$ cat src/rtl/mem_access_ctrl_pkg.sv
// ============================================================================
// mem_access_ctrl_pkg : shared encodings for the data-memory request sequencer
// Rev 1.0
// ============================================================================
`default_nettype none

package mem_access_ctrl_pkg;

  localparam int ADDR_W = 9;
  localparam logic [ADDR_W-1:0] SP_RESET = 9'h1FF;

  localparam logic [1:0] OP_LOAD  = 2'b00;
  localparam logic [1:0] OP_STORE = 2'b01;
  localparam logic [1:0] OP_PUSH  = 2'b10;
  localparam logic [1:0] OP_POP   = 2'b11;

  typedef enum logic [1:0] {
    ST_IDLE  = 2'd0,
    ST_ISSUE = 2'd1,
    ST_WAIT  = 2'd2,
    ST_RESP  = 2'd3
  } state_t;

endpackage

`default_nettype wire

$ cat src/rtl/mem_access_ctrl_sp_unit.sv
// ============================================================================
// sp_unit : stack pointer register (grows down from SP_RESET) with full/empty
// Rev 1.0
// ============================================================================
`default_nettype none

module sp_unit
  import mem_access_ctrl_pkg::*;
#(
  parameter logic [ADDR_W-1:0] STACK_LIMIT = 9'd256
) (
  input  logic              clk,
  input  logic              rst,
  input  logic              inc,
  input  logic              dec,
  output logic [ADDR_W-1:0] sp,
  output logic              stack_full,
  output logic              stack_empty
);

  // inc/dec are only ever raised when the full/empty guard allowed the op
  always_ff @(posedge clk or posedge rst) begin
    if (rst) begin
      sp <= SP_RESET;
    end else if (inc) begin
      sp <= sp + 9'd1;
    end else if (dec) begin
      sp <= sp - 9'd1;
    end
  end

  assign stack_empty = (sp == SP_RESET);
  assign stack_full  = (sp == STACK_LIMIT - 9'd1);

endmodule

`default_nettype wire

$ cat src/rtl/mem_access_ctrl.sv
// ============================================================================
// mem_access_ctrl : sequences one LOAD/STORE/PUSH/POP at a time into the data memory
// Rev 1.0
// ============================================================================
`default_nettype none

module mem_access_ctrl
  import mem_access_ctrl_pkg::*;
#(
  parameter int                N           = 16,
  parameter logic [ADDR_W-1:0] STACK_LIMIT = 9'd256
) (
  input  logic              clk,
  input  logic              rst,
  input  logic              req_valid,
  output logic              req_ready,
  input  logic [1:0]        req_op,
  input  logic [ADDR_W-1:0] req_addr,
  input  logic [N-1:0]      req_wdata,
  output logic              mem_WR,
  output logic              mem_RD,
  output logic              mem_psh,
  output logic              mem_pop,
  output logic [ADDR_W-1:0] mem_address,
  output logic [N-1:0]      mem_data_in,
  output logic [ADDR_W-1:0] stackpointer,
  input  logic [N-1:0]      mem_rdata,
  output logic              resp_valid,
  output logic [N-1:0]      resp_data,
  output logic              resp_err,
  output logic              stack_full,
  output logic              stack_empty,
  output logic              ovf_sticky,
  output logic              udf_sticky
);

  state_t              r_state;
  state_t              w_next;
  logic [1:0]          r_op;
  logic [ADDR_W-1:0]   r_addr;
  logic [N-1:0]        r_wdata;
  logic                r_err;
  logic [N-1:0]        r_resp_data;
  logic                r_ovf;
  logic                r_udf;
  logic                w_ovf;
  logic                w_udf;
  logic                w_accept;
  logic                w_sp_inc;
  logic                w_sp_dec;

  sp_unit #(.STACK_LIMIT(STACK_LIMIT)) u_sp (
    .clk         (clk),
    .rst         (rst),
    .inc         (w_sp_inc),
    .dec         (w_sp_dec),
    .sp          (stackpointer),
    .stack_full  (stack_full),
    .stack_empty (stack_empty)
  );

  assign w_accept = (r_state == ST_IDLE) && req_valid;
  assign w_ovf    = (req_op == OP_PUSH) && stack_full;
  assign w_udf    = (req_op == OP_POP) && stack_empty;

  always_ff @(posedge clk or posedge rst) begin
    if (rst) begin
      r_state <= ST_IDLE;
    end else begin
      r_state <= w_next;
    end
  end

  always_ff @(posedge clk or posedge rst) begin
    if (rst) begin
      r_op        <= OP_LOAD;
      r_addr      <= '0;
      r_wdata     <= '0;
      r_err       <= 1'b0;
      r_resp_data <= '0;
      r_ovf       <= 1'b0;
      r_udf       <= 1'b0;
    end else begin
      if (w_accept) begin
        r_op    <= req_op;
        r_addr  <= req_addr;
        r_wdata <= req_wdata;
        r_err   <= w_ovf || w_udf;
        // Rejected requests skip WAIT, so their zero response is loaded here
        if (w_ovf || w_udf) begin
          r_resp_data <= '0;
        end
        if (w_ovf) begin
          r_ovf <= 1'b1;
        end
        if (w_udf) begin
          r_udf <= 1'b1;
        end
      end
      if (r_state == ST_WAIT) begin
        r_resp_data <= ((r_op == OP_LOAD) || (r_op == OP_POP)) ? mem_rdata : '0;
      end
    end
  end

  always_comb begin
    w_next     = r_state;
    req_ready  = 1'b0;
    resp_valid = 1'b0;
    mem_WR     = 1'b0;
    mem_RD     = 1'b0;
    mem_psh    = 1'b0;
    mem_pop    = 1'b0;
    w_sp_inc   = 1'b0;
    w_sp_dec   = 1'b0;
    case (r_state)
      ST_IDLE: begin
        req_ready = 1'b1;
        if (req_valid) begin
          w_next = (w_ovf || w_udf) ? ST_RESP : ST_ISSUE;
        end
      end
      ST_ISSUE: begin
        // SP moves on the same edge the memory samples, so it sees the old SP
        case (r_op)
          OP_LOAD:  mem_RD = 1'b1;
          OP_STORE: mem_WR = 1'b1;
          OP_PUSH: begin
            mem_psh  = 1'b1;
            w_sp_dec = 1'b1;
          end
          default: begin
            mem_pop  = 1'b1;
            w_sp_inc = 1'b1;
          end
        endcase
        w_next = ST_WAIT;
      end
      ST_WAIT: w_next = ST_RESP;
      ST_RESP: begin
        resp_valid = 1'b1;
        w_next     = ST_IDLE;
      end
      default: w_next = ST_IDLE;
    endcase
  end

  assign mem_address = r_addr;
  assign mem_data_in = r_wdata;
  assign resp_data   = r_resp_data;
  assign resp_err    = r_err && resp_valid;
  assign ovf_sticky  = r_ovf;
  assign udf_sticky  = r_udf;

endmodule

`default_nettype wire

$ cat config.mk
export PLATFORM = asap7
export DESIGN_NAME = mem_access_ctrl
export DESIGN_NICKNAME = d
export VERILOG_FILES = /design/src/rtl/mem_access_ctrl_pkg.sv /design/src/rtl/mem_access_ctrl_sp_unit.sv /design/src/rtl/mem_access_ctrl.sv
export SDC_FILE = /design/constraint.sdc
export NUM_CORES = 1
export LEC_CHECK = 0
export ABC_AREA = 1
export BUFFER_PORTS_ARGS = -buffer_cell BUFx2_ASAP7_75t_R
export CORE_UTILIZATION = 54
export CORNER = BC
export CTS_BUF_LIST = BUFx2_ASAP7_75t_R
export DETAILED_ROUTE_END_ITERATION = 6
export PLACE_DENSITY = 0.83
export SYNTH_ARGS = -nofsm -noshare
export SYNTH_HDL_FRONTEND = slang
export SYNTH_HIERARCHICAL = 1
export SYNTH_MINIMUM_KEEP_SIZE = 0
export SYNTH_SLANG_ARGS = --single-unit
$ cat constraint.sdc
# times in ps, capacitances in fF
create_clock -name clk -period 320 [get_ports clk]
set_input_delay 48 -clock clk [delete_from_list [all_inputs] [get_ports clk]]
set_output_delay 48 -clock clk [all_outputs]
set_load 5 [all_outputs]
[After elaboration in Yosys (flattened, before gate mapping)]
Cells that the tools add are included.
Word-level totals
  bits in registers: 57
  output and inout bits: 61
  bits in latches: 0
  memories kept: 0
  memory bits (read-only): 0
  RAM bits: 0
Cells by class
  magnitude comparators: 0
  reductions and logical operators: 15
  bitwise operators: 0
  muxes and demuxes: 19
  divide/modulo/power cells: 0
  multipliers: 0
  shifts and indexed selects: 0
  equal/unequal tests: 11
  $add $sub $neg: 2
Operators by type and width (count)
  $mux 16: 4
  $mux 9: 2
  $eq 2x2->1 const B: 6
  $mux 1: 10
  $add 9x1->9 const B: 1
  $eq 9x8->1 const B: 1
  $eq 9x9->1 const B: 1
  $sub 9x1->9 const B: 1
  $pmux 2 s4: 1
  $reduce_and 2->1: 3
  $reduce_bool 2->1: 3
  $eq 2x1->1 const B: 2
  $logic_and 1x1->1: 4
  $logic_not 2->1: 2
  $mux 2: 2
  $reduce_or 3->1: 1
  $logic_or 1x1->1: 2
  $ne 2x2->1 const B: 1

[Longest topological paths before layout]
Gate-level depths: netlist (run 1).
  word-level depth: 6
  mapped depth: 11
  depth with buffers taken out: 10

[Modules after synthesis]
Netlist (run 1), hierarchy kept.
Modules (own cells, without submodules)
  mem_access_ctrl: area an instance 32.965 µm², sequential area each 18.196 µm², cells each 241, instances 1
  sp_unit: area an instance 11.985 µm², sequential area each 3.412 µm², cells each 93, instances 1

[Least setup slack after synthesis (run 1)]
Ideal clock, no wire load.
  path kind: register to register
  start point: register r_state[1]
  end point: register u_sp.sp[5]
  library setup time: 15.1 ps
  stages on the path, launching flop included: 11
  buffers on the path: 0
  setup slack: 41.3 ps
  clock period less this slack: 278.7 ps
  data arrival time: 263.6 ps
  cell sequence: DFFASRHQNx1 > INVx1 > NOR2x1 > AND3x1 > FAx1 > INVx1 > FAx1 > AND2x2 > AO21x1 > XNOR2x2 > OAI21x1
Between the ends
  word-level cells in the longest chain between the ends: 3
  elaborated cells on any way between the ends: 5
  classes of those cells: eq/ne: 1; mux: 3; reduce/logical: 1
Ends and longest elaborated chain
  from (decl): RTL line mem_access_ctrl.sv:37  | state_t r_state;
  from (signal assigned): RTL line mem_access_ctrl.sv:70  | r_state <= w_next;
  $eq 2x1->1 (*)
  $mux 1 (*)
  via mem_pop: RTL line mem_access_ctrl.sv:23  | output logic mem_pop,
  $mux 9 / $reduce_bool 2->1 (equally long branches)
  to (signal assigned): RTL line mem_access_ctrl_sp_unit.sv:26  | sp <= sp + 9'd1;
  to (signal assigned): RTL line mem_access_ctrl_sp_unit.sv:28  | sp <= sp - 9'd1;
  to (decl): RTL line mem_access_ctrl_sp_unit.sv:16  | output logic [ADDR_W-1:0] sp,
The timed path passes the listed nets; every way through them passes the cells marked *.
A chain may end at the register's enable or synchronous reset.

[Worst setup path in the final report (run 1)]
  start point: register r_state[1]
  end point: output mem_pop
Between the ends
  word-level cells in the longest chain between the ends: 2
Ends and longest elaborated chain
  $eq 2x1->1: RTL line mem_access_ctrl.sv:116  | case (r_state)
  $mux 1: RTL line mem_access_ctrl.sv:116
  to (decl): RTL line mem_access_ctrl.sv:23
No other way between the ends.

==> reports/qor.csv, run 1 <==
metric,value,unit
ranking of synthesized cells by area,"DFFASRHQNx1, INVx1, NOR2x1, AO21x1, OAI21x1",
XOR/XNOR Fraction of Synth Area,0.0474,
Pwr Total,1.69,mW
first-pass GRT wire length,1.42,mm
WL M3,393,µm
Starting Density,0.556,
CTS sink count,57,
Detailed Routing Iterations Pass 1,3,
critical path type,flip-flop to output port,
vias in the first global route,3130,
share of layout cells above drive strength 1,0.310,
max_slew headroom,0.584,
port bufs,106,
finished layout cell area,56.8,µm²
unrepaired setup endpoints after global routing,no,
final setup violation count,0,
clock-pin slew on the worst setup and hold paths,23,ps
"Avg Cell Area, Syn",0.135,µm²
Die Height,11.1,µm
dpl cell area,55.7,µm²
Root Buffer Master,BUFx2,
via count,3210,
WL/cell,1.51,µm
largest net degree at the start of global routing,49,
sequential element share of the synthesized area,0.481,
core area,80.8,µm²
Adder-Cell Fraction of Synth Area,0.00908,
global placer's final weighted congestion,0.533,
DIE AREA,124,µm²
# H-tree levels,3,
Worst setup SP type,flip-flop,
Worst-Margin Slew,133,ps
hold_ws,13.0,ps
power per cell area,29700,nW/µm²
Antenna diodes,0,
Synth Register Bits,57,
crit share post-route,0.852,
dominant synthesized flop cell,DFFASRHQNx1,
share of the synthesized area in the top cell type,0.481,
Post-Route Skew,4.66,ps
M4 Wirelength,108,µm
Yosys cell types,29,
CTS-repair resized insts,0,
status,"complete, no violations",
final wirelength,853,µm
setup ws final,47.4,ps
simple-gate area share of the yosys netlist,0.171,
CTS hold repair buffers,0,
post-synthesis compound-gate area fraction,0.166,
WL M2,292,µm
total number of yosys warnings,33,
via/cell ratio,5.67,
area grow syn2layout,26.5,%
CP max FO,17,
Detail Route Antenna Nets,0,
async set-reset flop share out of synthesis,1.00,
Yosys top cell by area,DFFASRHQNx1,
chip width,11.1,µm
Clock Path Buffers,2,
setup TNS,0,ps
Clock Latency Late Sink,44,ps
Nets,543,
number of max-cap violations,0,
Final Max Tran Viols,0,
Core Rows,33,
Final Critical Period,273,ps
WP data arrival,225,ps
largest family of logic cells by synthesized area,simple AND/OR/NAND/NOR gates,
CTS tree,done,
leakage power,25.7,nW
post-synthesis cell area,45.0,µm²
final hold viol count,0,
Total Routing Usage GR,0.0886,
TritonCTS buffer count,9,
setup bufs post-CTS,0,
kind of capture point of the worst setup path,output port,
GR Overflow Total,0,
fmax,3670,MHz
number of DRC markers in iteration 0,80,
VDD IR max,6.65,mV
DRC,0,
HPWL Detailed,681,µm
Critical Path RT,272,ps
I/O pin cnt,107,
Mapped Cells,334,
Hold/Removal Path Class,primary input to flip-flop,
pre-CTS setup slack,53.6,ps
-- cell usage after synthesis (4+ instances only) --
library cell   n
OAI21x1       22
XOR2x2         9
AND3x1         4
NAND2x1       10
AOI21x1       10
INVx1         88
DFFASRHQNx1   57
BUFx6f         6
NAND2x2        4
OR3x1         16
BUFx3          4
NOR2x1        38
OA21x2         4
AO21x1        35
AND2x2         7
-- sequential cells by signal, summed over array words and instances (netlist names) --
register and cells:
ovf_sticky 1, r_err 1, r_state 2, mem_data_in 16, mem_address 9, u_sp/sp 9
r_op 2, udf_sticky 1, resp_data 16
-- logic make-up after synthesis --
group | count (synthesis)
xor gates and xnor gates | 13
AOI/OAI and AO/OA | 73
other | 2
buffers and inverters | 104
DFF | 57
and+or+nand+nor | 83
adders and majority gates | 2
-- placed cells by master (no fill, tap or decap) --
| cell type | Yosys | final |
|---|---|---|
| AO21x1 | 35 | 35 |
| OR4x2 | 1 | 1 |
| XNOR2x2 | 1 | 1 |
| NOR2x1 | 38 | 38 |
| BUFx3 | 4 | 4 |
| INVx3 | 0 | 3 |
| XNOR2x1 | 1 | 1 |
| DFFASRHQNx1 | 57 | 57 |
| OAI21x1 | 22 | 22 |
| XOR2x1 | 2 | 2 |
| AND2x2 | 7 | 7 |
| OA21x2 | 4 | 4 |
| AOI21x1 | 10 | 10 |
| INVx5 | 0 | 1 |
| FAx1 | 2 | 2 |
| BUFx2 | 3 | 116 |
| TIEHIx1 | 2 | 57 |
| OR3x1 | 16 | 16 |
| NAND2x2 | 4 | 4 |
| INVx1 | 88 | 88 |
| OAI22x1 | 1 | 1 |
| NOR3x1 | 1 | 1 |
| AND3x1 | 4 | 4 |
| AO21x2 | 1 | 1 |
| NAND2x1 | 10 | 10 |
| XOR2x2 | 9 | 9 |
| INVx2 | 1 | 3 |
| OR5x1 | 1 | 1 |
| NOR2x2 | 1 | 1 |
-- critical path, stage by stage, from the launching register on --
cell and delay (ps):
DFFASRHQNx1 54, INVx1 17, NOR2x1 18, AND3x1 28
BUFx3 32, BUFx2 27
-- report_power, final --
part           leakage (nW)  internal [mW]  switching [mW]  total, mW
clock network         0.728         0.0506           0.102      0.153
logic                  18.6          0.406           0.585      0.991
registers              6.44          0.420           0.121      0.541
-- final timing paths --
check | start | endpoint | slack (ps) | cells after the start
max | r_state[1] | mem_pop | 47 | 5
min | req_wdata[1] | mem_data_in[1] | 13 | 2
max reg2reg | r_state[1] | u_sp/sp[5] | 48 | 10
min reg2reg | resp_data[9] | resp_data[9] | 38 | 1
max in group asynchronous | rst | mem_data_in[4] | 252 | 3
min in group asynchronous | rst | ovf_sticky | 24 | 3
-- layout make-up --
cell class | count | area, µm²
inverters | 89 | 3.91
well taps | 66 | 1.92
repair buffers | 110 | 8.08
flip-flops and latches | 57 | 21.6
clock buffers | 10 | 0.729
fillers | 446 | 24.0
multi-input cells | 171 | 17.7
tie cells | 57 | 2.49
clock inverters | 6 | 0.437
-- per-stage QoR --
stage / cells / util
floorplan: 389 / -
global placement: 550 / 0.689
detailed placement: 550 / 0.689
CTS: 566 / 0.703
global route: 566 / 0.703
finish: 566 / 0.703
-- routing by layer --
metal	share of wire	vias to the layer above	global-route usage
M1	-	1256	-
M2	0.34	1654	0.194
M3	0.46	234	0.165
M4	0.13	66	0.0336
M5	0.068	0	0.0458
M6	0	0	0
M7	0	-	0
Power figures use the tool's default switching activity.
==> run 2: changes to the inputs <==
- CORE_UTILIZATION: 54 -> 53
- CTS_BUF_LIST: BUFx2_ASAP7_75t_R -> default
- PLACE_DENSITY: 0.83 -> 0.82
==> run 2 against run 1 <==
Net effect:
- final area grew 0.46%
- register-to-register slack got worse by 2 ps
- sequential share of layout area is 0.17 points lower
- non-clock buffer count is 1 lower
- clock skew is 0.37 ps lower
- largest cell class unchanged
- largest power group unchanged
==> reports/qor.csv, run 2 (synthesized netlist as in run 1, its figures left out) <==
metric,value,unit,change
status,"complete, no violations",,unchanged
power per cell area,30200,nW/µm²,was 29700 nW/µm²
via/cell ratio,5.62,,was 5.67
final setup violation count,0,,unchanged
Detailed Routing Iterations Pass 1,3,,unchanged
WL/cell,1.49,µm,was 1.51 µm
TritonCTS buffer count,9,,unchanged
number of max-cap violations,0,,unchanged
CP Buf/Inv Count,3,,unchanged
via count,3178,,was 3210
Final Critical Period,274,ps,was 273 ps
Clock Path Buffers,2,,unchanged
hold_ws,11.3,ps,was 13.0 ps
Clock Latency Late Sink,46,ps,was 44 ps
port bufs,106,,unchanged
WP data arrival,306,ps,was 225 ps
Die Height,11.2,µm,was 11.1 µm
number of DRC markers in iteration 0,94,,was 80
I/O pin cnt,107,,unchanged
Detail Route Antenna Nets,0,,unchanged
Final Max Tran Viols,0,,unchanged
CP Cell Sequence,"INVx1, NOR2x1, AND3x1, BUFx3, NOR2x1, INVx1, AO21x2",,"was INVx1, NOR2x1, AND3x1, BUFx3, BUFx2"
CTS tree,done,,unchanged
DRC,0,,unchanged
CTS hold repair buffers,0,,unchanged
setup bufs post-CTS,0,,unchanged
clock-pin slew on the worst setup and hold paths,26,ps,was 23 ps
"commonest non-fill, non-tap cells in the layout","BUFx2, INVx1, DFFASRHQNx1, TIEHIx1, NOR2x1",,unchanged
CTS sink count,57,,unchanged
critical path type,flip-flop to flip-flop,,was flip-flop to output port
vias in the first global route,3069,,was 3130
setup TNS,0,ps,unchanged
"most common cell after layout, fill and taps aside",BUFx2,,unchanged
# H-tree levels,3,,unchanged
CTS-repair resized insts,0,,unchanged
core area,81.8,µm²,was 80.8 µm²
Top Family by Delay on Critical Path,simple AND/OR/NAND/NOR gates,,was buffers and inverters
GR Overflow Total,0,,unchanged
CP max FO,17,,unchanged
Starting Density,0.550,,was 0.556
largest net degree at the start of global routing,54,,was 49
Root Buffer Master,BUFx2,,unchanged
first-pass GRT wire length,1.38,mm,was 1.42 mm
kind of capture point of the worst setup path,flip-flop,,was output port
HPWL Detailed,660,µm,was 681 µm
fmax,3650,MHz,was 3670 MHz
DIE AREA,126,µm²,was 124 µm²
area grow syn2layout,27.1,%,was 26.5%
max_slew headroom,0.573,,was 0.584
Pwr Total,1.72,mW,was 1.69 mW
Core Rows,33,,unchanged
leakage power,26.0,nW,was 25.7 nW
chip width,11.2,µm,was 11.1 µm
crit share post-route,0.855,,was 0.852
Critical Path RT,353,ps,was 272 ps
Hold/Removal Path Class,primary input to flip-flop,,unchanged
Total Routing Usage GR,0.0856,,was 0.0886
final wirelength,842,µm,was 853 µm
Worst setup SP type,flip-flop,,unchanged
share of layout cells above drive strength 1,0.309,,was 0.310
Worst-Margin Slew,137,ps,was 133 ps
Post-Route Skew,4.29,ps,was 4.66 ps
Nets,542,,was 543
CP peak stage delay,55,ps,was 54 ps
global placer's final weighted congestion,0.534,,was 0.533
final hold viol count,0,,unchanged
unrepaired setup endpoints after global routing,no,,unchanged
VDD IR max,6.82,mV,was 6.65 mV
Crit-path slowest cell,DFFASRHQNx1,,unchanged
Antenna diodes,0,,unchanged
## run 2: worst paths after layout
check | from | end | slack, ps | cells after the start
hold / removal | req_addr[4] | mem_address[4] | 11 | 2
min in group asynchronous | rst | resp_data[6] | 21 | 3
setup reg to reg | r_state[1] | u_sp/sp[4] | 46 | 7
setup / recovery | r_state[1] | u_sp/sp[4] | 46 | 7
hold reg to reg | ovf_sticky | ovf_sticky | 38 | 1
max in group asynchronous | rst | mem_data_in[0] | 253 | 3
## run 2: stage by stage
| step | cells | util | cell area [µm²] | setup WS (ps) |
|---|---|---|---|---|
| 2_1_floorplan | 389 | - | 47.4 | 41.3 |
| 3_3_place_gp | 549 | 0.680 | 55.6 | 58.0 |
| 3_5_place_dp | 549 | 0.680 | 55.6 | 54.1 |
| 4_1_cts | 565 | 0.698 | 57.1 | 48.4 |
| 5_1_grt | 565 | 0.698 | 57.1 | 39.3 |
| 6_report | 565 | 0.698 | 57.1 | 46.4 |
## run 2: area by class of cell
type | count | area (µm²)
clock buffers | 11 | 1.06
clock inverters | 5 | 0.452
fillers | 438 | 24.7
inverters | 89 | 3.91
multi-input cells | 171 | 17.7
flip-flops and latches | 57 | 21.6
well taps | 66 | 1.92
tie cells | 57 | 2.49
repair buffers | 109 | 7.99
## run 2: where the power goes
| group | switching, mW | leakage [nW] | internal [mW] |
|---|---|---|---|
| sequential | 0.122 | 6.44 | 0.420 |
| clock | 0.112 | 1.11 | 0.0831 |
| combinational | 0.581 | 18.4 | 0.405 |
| total | 0.815 | 26.0 | 0.909 |
## run 2: worst reg2reg max path: stages (launching register included)
cell and delay (ps):
DFFASRHQNx1 55, INVx1 16, NOR2x1 17, AND3x1 29, BUFx3 33, NOR2x1 52, INVx1 38, AO21x2 23
## run 2: layer usage
metal | vias up | wire, µm | GRT usage
M1 | 1253 | - | -
M2 | 1659 | 293 | 0.181
M3 | 195 | 379 | 0.159
M4 | 69 | 103 | 0.0391
M5 | 2 | 65 | 0.0466
M6 | 0 | 0 | 0
M7 | - | 0 | 0
==> run 3: changes to the inputs <==
- CELL_PAD_IN_SITES_DETAIL_PLACEMENT: default -> 2
- CELL_PAD_IN_SITES_GLOBAL_PLACEMENT: default -> 2
- CORE_UTILIZATION: 53 -> 33
- PLACE_DENSITY: 0.82 -> default
- PLACE_DENSITY_LB_ADDON: default -> 0.1
==> run 3 against run 2 <==
Net effect:
- power increased by 4.4%
- cell count rose by 3.4%
- critical path depth is 2 lower
- hold slack improved by 1.9 ps
- flip-flop and latch count unchanged
- non-clock buffer count grew 1
- wire length is 20% higher
- register-to-register slack improved by 5 ps
- die area increased by 49%
- largest power group unchanged
==> reports/qor.csv, run 3 (synthesized netlist as in run 1, its figures left out) <==
metric,value,unit,change
Top Family by Delay on Critical Path,buffers and inverters,,was simple AND/OR/NAND/NOR gates
hold_ws,13.2,ps,was 11.3 ps
CTS-repair resized insts,0,,unchanged
critical path type,flip-flop to output port,,was flip-flop to flip-flop
first-pass GRT wire length,1.62,mm,was 1.38 mm
WL/cell,1.72,µm,was 1.49 µm
WP data arrival,224,ps,was 306 ps
CP max FO,17,,unchanged
Hold/Removal Path Class,primary input to flip-flop,,unchanged
pre-CTS setup slack,53.1,ps,was 54.1 ps
via/cell ratio,5.55,,was 5.62
Clock Latency Late Sink,45,ps,was 46 ps
HP Start,req_wdata[4],,was req_addr[4]
DIE AREA,187,µm²,was 126 µm²
Total Routing Usage GR,0.0694,,was 0.0856
Starting Density,0.341,,was 0.550
area grow syn2layout,29.7,%,was 27.1%
final setup violation count,0,,unchanged
hold path cells,2,,unchanged
VDD IR max,6.43,mV,was 6.82 mV
"most common cell after layout, fill and taps aside",BUFx2,,unchanged
port bufs,106,,unchanged
Critical Path RT,272,ps,was 353 ps
CP Buf/Inv Count,3,,unchanged
GR Overflow Total,0,,unchanged
Crit-path slowest cell,DFFASRHQNx1,,unchanged
number of max-cap violations,0,,unchanged
CTS sink count,57,,unchanged
CP Cell Sequence,"INVx1, NOR2x1, AND3x1, BUFx3, BUFx2",,"was INVx1, NOR2x1, AND3x1, BUFx3, NOR2x1, INVx1, AO21x2"
WL M3,442,µm,was 379 µm
core area,132,µm²,was 81.8 µm²
kind of capture point of the worst setup path,output port,,was flip-flop
Worst R2R End,u_sp/sp[5],,was u_sp/sp[4]
Core Rows,42,,was 33
largest net degree at the start of global routing,49,,was 54
max_slew headroom,0.604,,was 0.573
Post-Route Skew,2.79,ps,was 4.29 ps
dpl cell area,56.2,µm²,was 55.6 µm²
Final Max Tran Viols,0,,unchanged
Reg2Reg Depth,10,,was 7
# H-tree levels,3,,unchanged
WL M2,410,µm,was 293 µm
via count,3243,,was 3178
setup bufs post-CTS,0,,unchanged
crit share post-route,0.850,,was 0.855
Worst-Margin Slew,127,ps,was 137 ps
vias in the first global route,3384,,was 3069
Antenna diodes,0,,unchanged
# placed instances,568,,was 549
flop-to-flop setup slack,51,ps,was 46 ps
HPWL Detailed,766,µm,was 660 µm
reg2reg start,r_state[1],,unchanged
Die Height,13.7,µm,was 11.2 µm
chip width,13.7,µm,was 11.2 µm
hold endpoint,mem_data_in[4],,was mem_address[4]
number of DRC markers in iteration 0,61,,was 94
CTS tree,done,,unchanged
power per cell area,30900,nW/µm²,was 30200 nW/µm²
Clock Path Buffers,2,,unchanged
final wirelength,1.01,mm,was 842 µm
final hold viol count,0,,unchanged
status,"complete, no violations",,unchanged
global placer's final weighted congestion,0.532,,was 0.534
setup ws final,48.1,ps,was 46.4 ps
CP peak stage delay,53,ps,was 55 ps
leakage power,26.8,nW,was 26.0 nW
CTS hold repair buffers,0,,unchanged
share of layout cells above drive strength 1,0.310,,was 0.309
setup TNS,0,ps,unchanged
M4 Wirelength,78,µm,was 103 µm
Detail Route Antenna Nets,0,,unchanged
DRC,0,,unchanged
Worst setup SP type,flip-flop,,unchanged
TritonCTS buffer count,9,,unchanged
Final Critical Period,272,ps,was 274 ps
Nets,543,,was 542
clock-pin slew on the worst setup and hold paths,16,ps,was 26 ps
fmax,3680,MHz,was 3650 MHz
I/O pin cnt,107,,unchanged
Root Buffer Master,BUFx4,,was BUFx2
Layout Cells excl Fill,584,,was 565
"commonest non-fill, non-tap cells in the layout","BUFx2, INVx1, DFFASRHQNx1, TIEHIx1, NOR2x1",,unchanged
Detailed Routing Iterations Pass 1,4,,was 3
unrepaired setup endpoints after global routing,no,,unchanged
finished layout cell area,58.3,µm²,was 57.1 µm²
==> run 3: cell count changes in the layout (fill, tap and decap cells not counted), moves of 2 or more <==
cell / delta
BUFx12: +2
BUFx2: -7
BUFx4: +9
INVx4: -2
INVx5: -2
==> run 3: layer usage <==
metal,vias to the layer above,GRT usage,share of wire
M3,158,0.128,0.44
M6,0,0,0
M5,0,0.0405,0.075
M7,-,0,0
M2,1759,0.149,0.41
M1,1255,-,-
M4,71,0.0276,0.077
==> run 3: how the worst max path moves through the flow <==
stage,startpoint,endpoint,slack [ps],depth (start not counted)
after global placement,r_state[1],u_sp/sp[5],58,10
after global routing,r_state[1],mem_pop,38,5
after floorplan,r_state[1],u_sp/sp[5],41,10
after CTS,r_state[1],mem_pop,48,5
final,r_state[1],mem_pop,48,5
after detailed placement,r_state[1],u_sp/sp[5],53,10
==> run 3: where the power goes <==
group,total (mW),switching [mW],internal [mW]
clock network,0.264,0.0986,0.165
registers,0.543,0.120,0.422
logic,0.994,0.588,0.406
total,1.80,0.807,0.993
==> run 3: per-stage QoR <==
step                      utilization  power [mW]
after floorplan                     -        1.38
after global placement          0.427        1.54
after detailed placement        0.427        1.55
after CTS                       0.443        1.82
after global routing            0.443        1.87
final                           0.443        1.80
==> run 3: layout make-up <==
cell class	instances	area, µm²
tie	57	2.49
fill	932	73.3
tap	84	2.45
multi-input combinational	171	17.7
clock buffer	16	2.11
sequential	57	21.6
timing repair buffer	110	8.08
inverter	89	3.91
